$ cat src/rtl/coin_pkg.sv
// -----------------------------------------------------------------------------
// coin_pkg
// Shared definitions for the coin interface. The coin codes are the same ones
// the coin acceptor uses, so both sides of the machine share this package.
//   COIN_*       : 2-bit coin bus codes, bit 1 = 1 yuan, bit 0 = 5 jiao
//   disp_state_e : dispenser controller states
// -----------------------------------------------------------------------------
package coin_pkg;

    localparam logic [1:0] COIN_NONE = 2'b00;
    localparam logic [1:0] COIN_HALF = 2'b01;
    localparam logic [1:0] COIN_ONE  = 2'b10;

    typedef enum logic [2:0] {
        ST_IDLE   = 3'd0,
        ST_SELECT = 3'd1,
        ST_PULSE  = 3'd2,
        ST_GAP    = 3'd3,
        ST_DONE   = 3'd4
    } disp_state_e;

endpackage

$ cat src/rtl/coin_dispenser_if.sv
// -----------------------------------------------------------------------------
// coin_dispenser_if
// Bundle of the change-request handshake, refill pulses, coin bus and status.
//   master : vending-machine controller side (issues requests and refills)
//   slave  : coin dispenser side
// -----------------------------------------------------------------------------
interface coin_dispenser_if #(
    parameter int AMT_W = 4,
    parameter int CNT_W = 6
);
    logic             req_valid;
    logic [AMT_W-1:0] req_amt;
    logic             req_ready;
    logic             refill_one;
    logic             refill_half;
    logic [1:0]       coin_out;
    logic             done;
    logic             short;
    logic [AMT_W-1:0] remain;
    logic [CNT_W-1:0] cnt_one;
    logic [CNT_W-1:0] cnt_half;

    modport master (
        output req_valid, req_amt, refill_one, refill_half,
        input  req_ready, coin_out, done, short, remain, cnt_one, cnt_half
    );

    modport slave (
        input  req_valid, req_amt, refill_one, refill_half,
        output req_ready, coin_out, done, short, remain, cnt_one, cnt_half
    );
endinterface

$ cat src/rtl/coin_dispenser_pulse_timer.sv
// -----------------------------------------------------------------------------
// pulse_timer
// Loadable down-counter with a zero flag. Loading value N makes zero_o rise
// N cycles later; it stays at zero until reloaded.
//   clk, rst_n  : clock, async active-low reset
//   load_i      : load load_val_i this cycle
//   load_val_i  : value to load
//   zero_o      : counter is at zero
// -----------------------------------------------------------------------------
module pulse_timer #(
    parameter int W = 8
) (
    input  logic         clk,
    input  logic         rst_n,
    input  logic         load_i,
    input  logic [W-1:0] load_val_i,
    output logic         zero_o
);

    logic [W-1:0] cnt_q, cnt_d;

    // NOTE: every always_comb output gets a default first so no path can infer a latch.
    always_comb begin
        cnt_d = cnt_q;
        if (load_i) begin
            cnt_d = load_val_i;
        end else if (cnt_q != '0) begin
            cnt_d = cnt_q - W'(1);
        end
    end

    // NOTE: sequential state uses non-blocking assignments only.
    always_ff @(posedge clk or negedge rst_n) begin
        if (!rst_n) cnt_q <= '0;
        else        cnt_q <= cnt_d;
    end

    assign zero_o = (cnt_q == '0);

endmodule

$ cat src/rtl/coin_dispenser.sv
// -----------------------------------------------------------------------------
// coin_dispenser
// Change-return back end. Takes a change amount (0.5-yuan units) over a
// valid/ready handshake and pays it greedily as timed coin pulses: 1-yuan
// coins first, then 5-jiao coins, limited by hopper inventory counters.
//   sys_clk, rst_n : clock, async active-low reset
//   bus (slave)    : request handshake, refill pulses, coin bus, done/short/
//                    remain status and live inventory counts
// -----------------------------------------------------------------------------
module coin_dispenser
    import coin_pkg::*;
#(
    parameter int AMT_W     = 4,
    parameter int CNT_W     = 6,
    parameter int INIT_ONE  = 10,
    parameter int INIT_HALF = 10,
    parameter int PULSE_LEN = 4,
    parameter int GAP_LEN   = 2
) (
    input  logic              sys_clk,
    input  logic              rst_n,
    coin_dispenser_if.slave   bus
);

    localparam logic [CNT_W-1:0] CNT_MAX = '1;
    localparam int TMR_MAX = (PULSE_LEN > GAP_LEN) ? PULSE_LEN : GAP_LEN;
    localparam int TMR_W   = (TMR_MAX > 1) ? $clog2(TMR_MAX) : 1;

    disp_state_e      state_q, state_d;
    logic [AMT_W-1:0] rem_q, rem_d;
    logic [1:0]       coin_q, coin_d;
    logic             short_q, short_d;
    logic [AMT_W-1:0] remain_q, remain_d;
    logic [CNT_W-1:0] cnt_one_q, cnt_one_d;
    logic [CNT_W-1:0] cnt_half_q, cnt_half_d;

    logic             dec_one, dec_half;
    logic             tmr_load, tmr_zero;
    logic [TMR_W-1:0] tmr_val;

    // Saturating refill plus single decrement; both in one cycle cancel out.
    function automatic logic [CNT_W-1:0] inv_next(input logic [CNT_W-1:0] cnt,
                                                  input logic inc, input logic dec);
        logic [CNT_W-1:0] nxt;
        nxt = cnt;
        if (inc && !dec) begin
            if (cnt != CNT_MAX) nxt = cnt + CNT_W'(1);
        end else if (dec && !inc) begin
            nxt = cnt - CNT_W'(1);
        end
        return nxt;
    endfunction

    pulse_timer #(.W(TMR_W)) u_timer (
        .clk        (sys_clk),
        .rst_n      (rst_n),
        .load_i     (tmr_load),
        .load_val_i (tmr_val),
        .zero_o     (tmr_zero)
    );

    always_comb begin
        state_d  = state_q;
        rem_d    = rem_q;
        coin_d   = coin_q;
        short_d  = short_q;
        remain_d = remain_q;
        dec_one  = 1'b0;
        dec_half = 1'b0;
        tmr_load = 1'b0;
        tmr_val  = '0;
        unique case (state_q)
            ST_IDLE: begin
                if (bus.req_valid) begin
                    rem_d   = bus.req_amt;
                    state_d = ST_SELECT;
                end
            end
            ST_SELECT: begin
                // Timer is loaded with length-1 because the load cycle itself
                // is the last SELECT cycle, not part of the pulse.
                if (rem_q >= AMT_W'(2) && cnt_one_q != '0) begin
                    rem_d    = rem_q - AMT_W'(2);
                    dec_one  = 1'b1;
                    coin_d   = COIN_ONE;
                    tmr_load = 1'b1;
                    tmr_val  = TMR_W'(PULSE_LEN - 1);
                    state_d  = ST_PULSE;
                end else if (rem_q != '0 && cnt_half_q != '0) begin
                    rem_d    = rem_q - AMT_W'(1);
                    dec_half = 1'b1;
                    coin_d   = COIN_HALF;
                    tmr_load = 1'b1;
                    tmr_val  = TMR_W'(PULSE_LEN - 1);
                    state_d  = ST_PULSE;
                end else begin
                    short_d  = (rem_q != '0);
                    remain_d = rem_q;
                    state_d  = ST_DONE;
                end
            end
            ST_PULSE: begin
                if (tmr_zero) begin
                    tmr_load = 1'b1;
                    tmr_val  = TMR_W'(GAP_LEN - 1);
                    state_d  = ST_GAP;
                end
            end
            ST_GAP: begin
                if (tmr_zero) state_d = ST_SELECT;
            end
            ST_DONE: state_d = ST_IDLE;
            default: state_d = ST_IDLE;
        endcase

        cnt_one_d  = inv_next(cnt_one_q,  bus.refill_one,  dec_one);
        cnt_half_d = inv_next(cnt_half_q, bus.refill_half, dec_half);
    end

    // NOTE: only control/state registers exist here; all get an async reset
    // value so a reset mid-pulse drops the coin bus at once.
    always_ff @(posedge sys_clk or negedge rst_n) begin
        if (!rst_n) begin
            state_q    <= ST_IDLE;
            rem_q      <= '0;
            coin_q     <= COIN_NONE;
            short_q    <= 1'b0;
            remain_q   <= '0;
            cnt_one_q  <= CNT_W'(INIT_ONE);
            cnt_half_q <= CNT_W'(INIT_HALF);
        end else begin
            state_q    <= state_d;
            rem_q      <= rem_d;
            coin_q     <= coin_d;
            short_q    <= short_d;
            remain_q   <= remain_d;
            cnt_one_q  <= cnt_one_d;
            cnt_half_q <= cnt_half_d;
        end
    end

    assign bus.req_ready = (state_q == ST_IDLE);
    assign bus.done      = (state_q == ST_DONE);
    assign bus.coin_out  = (state_q == ST_PULSE) ? coin_q : COIN_NONE;
    assign bus.short     = short_q;
    assign bus.remain    = remain_q;
    assign bus.cnt_one   = cnt_one_q;
    assign bus.cnt_half  = cnt_half_q;

endmodule

$ cat src/flat_wrapper.sv
// flat-port wrapper written by rule: the top's interface ports become plain ports
module coin_dispenser_flat import coin_pkg::*;
#(
    parameter int AMT_W     = 4,
    parameter int CNT_W     = 6,
    parameter int INIT_ONE  = 10,
    parameter int INIT_HALF = 10,
    parameter int PULSE_LEN = 4,
    parameter int GAP_LEN   = 2
)
  (sys_clk, rst_n, bus_req_valid, bus_req_amt, bus_refill_one, bus_refill_half, bus_req_ready, bus_coin_out, bus_done, bus_short, bus_remain, bus_cnt_one, bus_cnt_half);
  coin_dispenser_if #(.AMT_W(AMT_W), .CNT_W(CNT_W)) bus_i ();
  input  logic sys_clk;
  input  logic rst_n;
  input wire logic [$bits(bus_i.req_valid)-1:0] bus_req_valid;
  input wire logic [$bits(bus_i.req_amt)-1:0] bus_req_amt;
  input wire logic [$bits(bus_i.refill_one)-1:0] bus_refill_one;
  input wire logic [$bits(bus_i.refill_half)-1:0] bus_refill_half;
  output wire logic [$bits(bus_i.req_ready)-1:0] bus_req_ready;
  output wire logic [$bits(bus_i.coin_out)-1:0] bus_coin_out;
  output wire logic [$bits(bus_i.done)-1:0] bus_done;
  output wire logic [$bits(bus_i.short)-1:0] bus_short;
  output wire logic [$bits(bus_i.remain)-1:0] bus_remain;
  output wire logic [$bits(bus_i.cnt_one)-1:0] bus_cnt_one;
  output wire logic [$bits(bus_i.cnt_half)-1:0] bus_cnt_half;
  assign bus_i.req_valid = bus_req_valid;
  assign bus_i.req_amt = bus_req_amt;
  assign bus_i.refill_one = bus_refill_one;
  assign bus_i.refill_half = bus_refill_half;
  assign bus_req_ready = bus_i.req_ready;
  assign bus_coin_out = bus_i.coin_out;
  assign bus_done = bus_i.done;
  assign bus_short = bus_i.short;
  assign bus_remain = bus_i.remain;
  assign bus_cnt_one = bus_i.cnt_one;
  assign bus_cnt_half = bus_i.cnt_half;
  coin_dispenser #(.AMT_W(AMT_W), .CNT_W(CNT_W), .INIT_ONE(INIT_ONE), .INIT_HALF(INIT_HALF), .PULSE_LEN(PULSE_LEN), .GAP_LEN(GAP_LEN)) u_core (.sys_clk(sys_clk), .rst_n(rst_n), .bus(bus_i));
endmodule
$ cat config.mk
export PLATFORM = asap7
export DESIGN_NAME = coin_dispenser_flat
export DESIGN_NICKNAME = d
export VERILOG_FILES = /design/src/rtl/coin_pkg.sv /design/src/rtl/coin_dispenser_if.sv /design/src/rtl/coin_dispenser_pulse_timer.sv /design/src/rtl/coin_dispenser.sv /design/src/flat_wrapper.sv
export SDC_FILE = /design/constraint.sdc
export NUM_CORES = 1
export LEC_CHECK = 0
export ABC_AREA = 1
export BUFFER_PORTS_ARGS = -buffer_cell BUFx2_ASAP7_75t_R
export CAP_MARGIN = 20
export CORE_ASPECT_RATIO = 1.25
export CORE_MARGIN = 1.5
export CORE_UTILIZATION = 40
export CORNER = TC
export DETAILED_ROUTE_END_ITERATION = 10
export GPL_TIMING_DRIVEN = 0
export PLACE_DENSITY_LB_ADDON = 0.2
export RECOVER_POWER = 50
export SYNTH_ARGS = -nofsm -noshare
export SYNTH_HDL_FRONTEND = slang
export SYNTH_HIERARCHICAL = 1
export SYNTH_MINIMUM_KEEP_SIZE = 0
export SYNTH_SLANG_ARGS = --single-unit
$ cat constraint.sdc
# times in ps, capacitances in fF
create_clock -name sys_clk -period 390 [get_ports sys_clk]
set_input_delay 97.5 -clock sys_clk [delete_from_list [all_inputs] [get_ports sys_clk]]
set_output_delay 97.5 -clock sys_clk [all_outputs]
set_load 2 [all_outputs]
==> metrics.yaml <==
power.total_mw: 0.7162
powerDensity_nw_per_um2: 20070
clk_path_buf_depth: 2
wl_m3_um: 256
path_clk_slew_ps: 50
worstHoldPathType: "primary input to asynchronous set/reset pin"
dpl_cell_area_um2: 35.28
dieArea_um2: 136.2
area_delta_synth_final_pct: 18.96
setup_violations: 0
ys_seq_area_share_pct: 35.39
drive_above_1_share_pct: 28.91
syn_area_um2: 29.99
achievable-frequency_mhz: 2750
ctsResizeCount: 0
firstDrtPassIters: 2
globalplace.congestion: 0.5108
antenna_left: 0
worst-slew-pin-transition_ps: 136.3
drt_wl_total_um: 495
synthArstFlopShare_pct: 100.0
tns_ps: 0
synth_warnings: 34
synth_top_cell_by_area: "DFFASRHQNx1"
max_stage_delay_ps: 101
hold_viol: 0
num_vias: 1966
finClkSkew_ps: 7.386
finalCritPeriodShare_pct: 93.22
wl_per_cell_um: 1.360
clock-sinks: 28
cts_max_level: 1
grt_max_degree: 29
grt_pass1_vias: 1941
netlist.area_leader.share_pct: 35.39
vdd_drop_max_v: 0.003355
crit_chain: "AND2x2 > AOI21x1 > INVx2 > AOI21x1 > BUFx6f > FAx1 > INVx1 > AOI21x1 > AOI21x1 > XOR2x2 > OAI21x1"
p_leak_nw: 22.39
hpwl_um: 399.4
synth_most_common_cell: "INVx1"
layout.nets: 306
drc: 0
critPathSlowestCell: "DFFASRHQNx1"
crit_path_end_kind: "flop"
ys_dominant_reg_cell: "DFFASRHQNx1"
grt_pass1_wl_um: 864
synth_common_cells: "43 x INVx1, 28 x DFFASRHQNx1, 26 x NAND2x1"
route.m4.wl_um: 30
ys_types: 32
post-cts-setup-buffer-count: 0
crit_start: "u_core/bus.cnt_one[1]"
worstReg2RegEnd: "u_core/bus.cnt_half[4]"
holdBufCountCts: 0
floorplan.initialDensity_pct: 41.10
max-cap-violations: 0
worstSetupPathType: "flop to flop"
port_buffers: 29
cts_buffers: 3
startpoint_type: "flop"
insertion_delay_ps: 54
fin_util_pct: 48.89
reg2reg_slack_ps: 26
syn_area_per_cell_um2: 0.1276
ios: 30
drtIter0Drc: 44
die_w_um: 10.74
holdWs_ps: 57.85
vias_per_cell: 5.401
coreArea_um2: 72.97
tritoncts: "built"
critPathArrivalTime_ps: 397
syn_inst: 235
ys_ff_latch: 28
synth_area_leaders: "DFFASRHQNx1 35%, NAND2x1 7.6%, XOR2x2 6.4%"
slew_viol_final: 0
status: "finished clean"
slew_headroom_pct: 57.41
cp.required_ps: 423
crit_top_cell: "AOI21x1"
cts_root_buffer: "BUFx2"
r2r_cells: 11
fin_crit_ps: 363.6
fp-row-count: 35
n_antenna_cell: 0
m2_length_um: 194
stdcell_area_um2: 35.68
gr-total-overflow: 0
rsz0062_at_grt: "false"
timing.rr.start: "u_core/bus.cnt_one[1]"
grt_use_total_pct: 4.742
worst-path-max-fanout: 10
die_y_um: 12.68
[report_power, final]
part	internal, mW	switching [mW]	leakage, nW
Sequential	0.141	0.0549	4.74
Clock	0.0166	0.0256	0.443
Combinational	0.228	0.250	17.2
[critical path: cells and delay by family (launching register included)]
family | cells | cell delay [ps]
buf+inv | 3 | 66
simple gates | 1 | 39
xor+xnor | 1 | 29
compound gates | 5 | 86
fa+ha+maj | 1 | 19
flops | 1 | 101
[layer usage]
layer	vias up	global-route usage, %	share of wire, %
M1	809	-	-
M2	1079	10.30	39
M3	61	9.922	52
M4	17	1.392	6.1
M5	0	1.433	2.8
M6	0	0	0
M7	-	0	0
[cell type report]
cell class | instances | area, um^2
Buffer | 5 | 0.5832
Clock buffer | 4 | 0.3937
Fill cell | 430 | 37.30
Inverter | 49 | 2.245
Multi-Input combinational cell | 151 | 16.46
Sequential cell | 28 | 10.61
Tap cell | 70 | 2.041
Tie cell | 28 | 1.225
Timing Repair Buffer | 29 | 2.114
[kinds of logic after synthesis]
| kind of cell | Yosys count | share of synthesized area (%) |
|---|---|---|
| AO/OA/AOI/OAI | 52 | 18.67 |
| AND/OR/NAND/NOR | 82 | 26.69 |
| adder cells (fa/ha/maj) | 2 | 1.361 |
| other | 2 | 0.2917 |
| flip-flops | 28 | 35.39 |
| buffers and inverters | 54 | 9.431 |
| XOR/XNOR | 15 | 8.167 |
[worst max-delay path by stage]
stage                                  end  slack, ps  depth (start not counted)
global placement    u_core/bus.cnt_half[4]         34                         12
finish              u_core/bus.cnt_half[4]         26                         11
CTS                 u_core/bus.cnt_half[4]         28                         11
floorplan           u_core/bus.cnt_half[4]         55                         12
detailed placement  u_core/bus.cnt_half[4]         34                         12
global route        u_core/bus.cnt_half[4]         12                         12
[metrics by stage]
| stage | setup WS [ps] | instances |
|---|---|---|
| after detailed placement | 33.93 | 360 |
| after CTS | 27.98 | 364 |
| after global routing | 11.99 | 364 |
| after global placement | 34.33 | 360 |
| after floorplan | 54.62 | 261 |
| final | 26.43 | 364 |
[layout by cell type, fill, tap and decap left out, types with 11 or more instances in the layout]
master,instances
XOR2x2,12
TIEHIx1,28
AND2x2,11
INVx1,43
NAND2x1,26
AO21x1,19
BUFx2,34
DFFASRHQNx1,28
NOR2x1,18
OAI21x1,14
[flip-flops by register name, summed over array words and instances, names as in the netlist]
register	flops
u_core/bus.remain	4
u_core/state_q	3
u_core/rem_q	4
u_core/bus.cnt_half	6
u_core/u_timer/cnt_q	2
u_core/bus.cnt_one	6
u_core/bus.short	1
u_core/coin_q	2
Power figures use the tool's default switching activity.
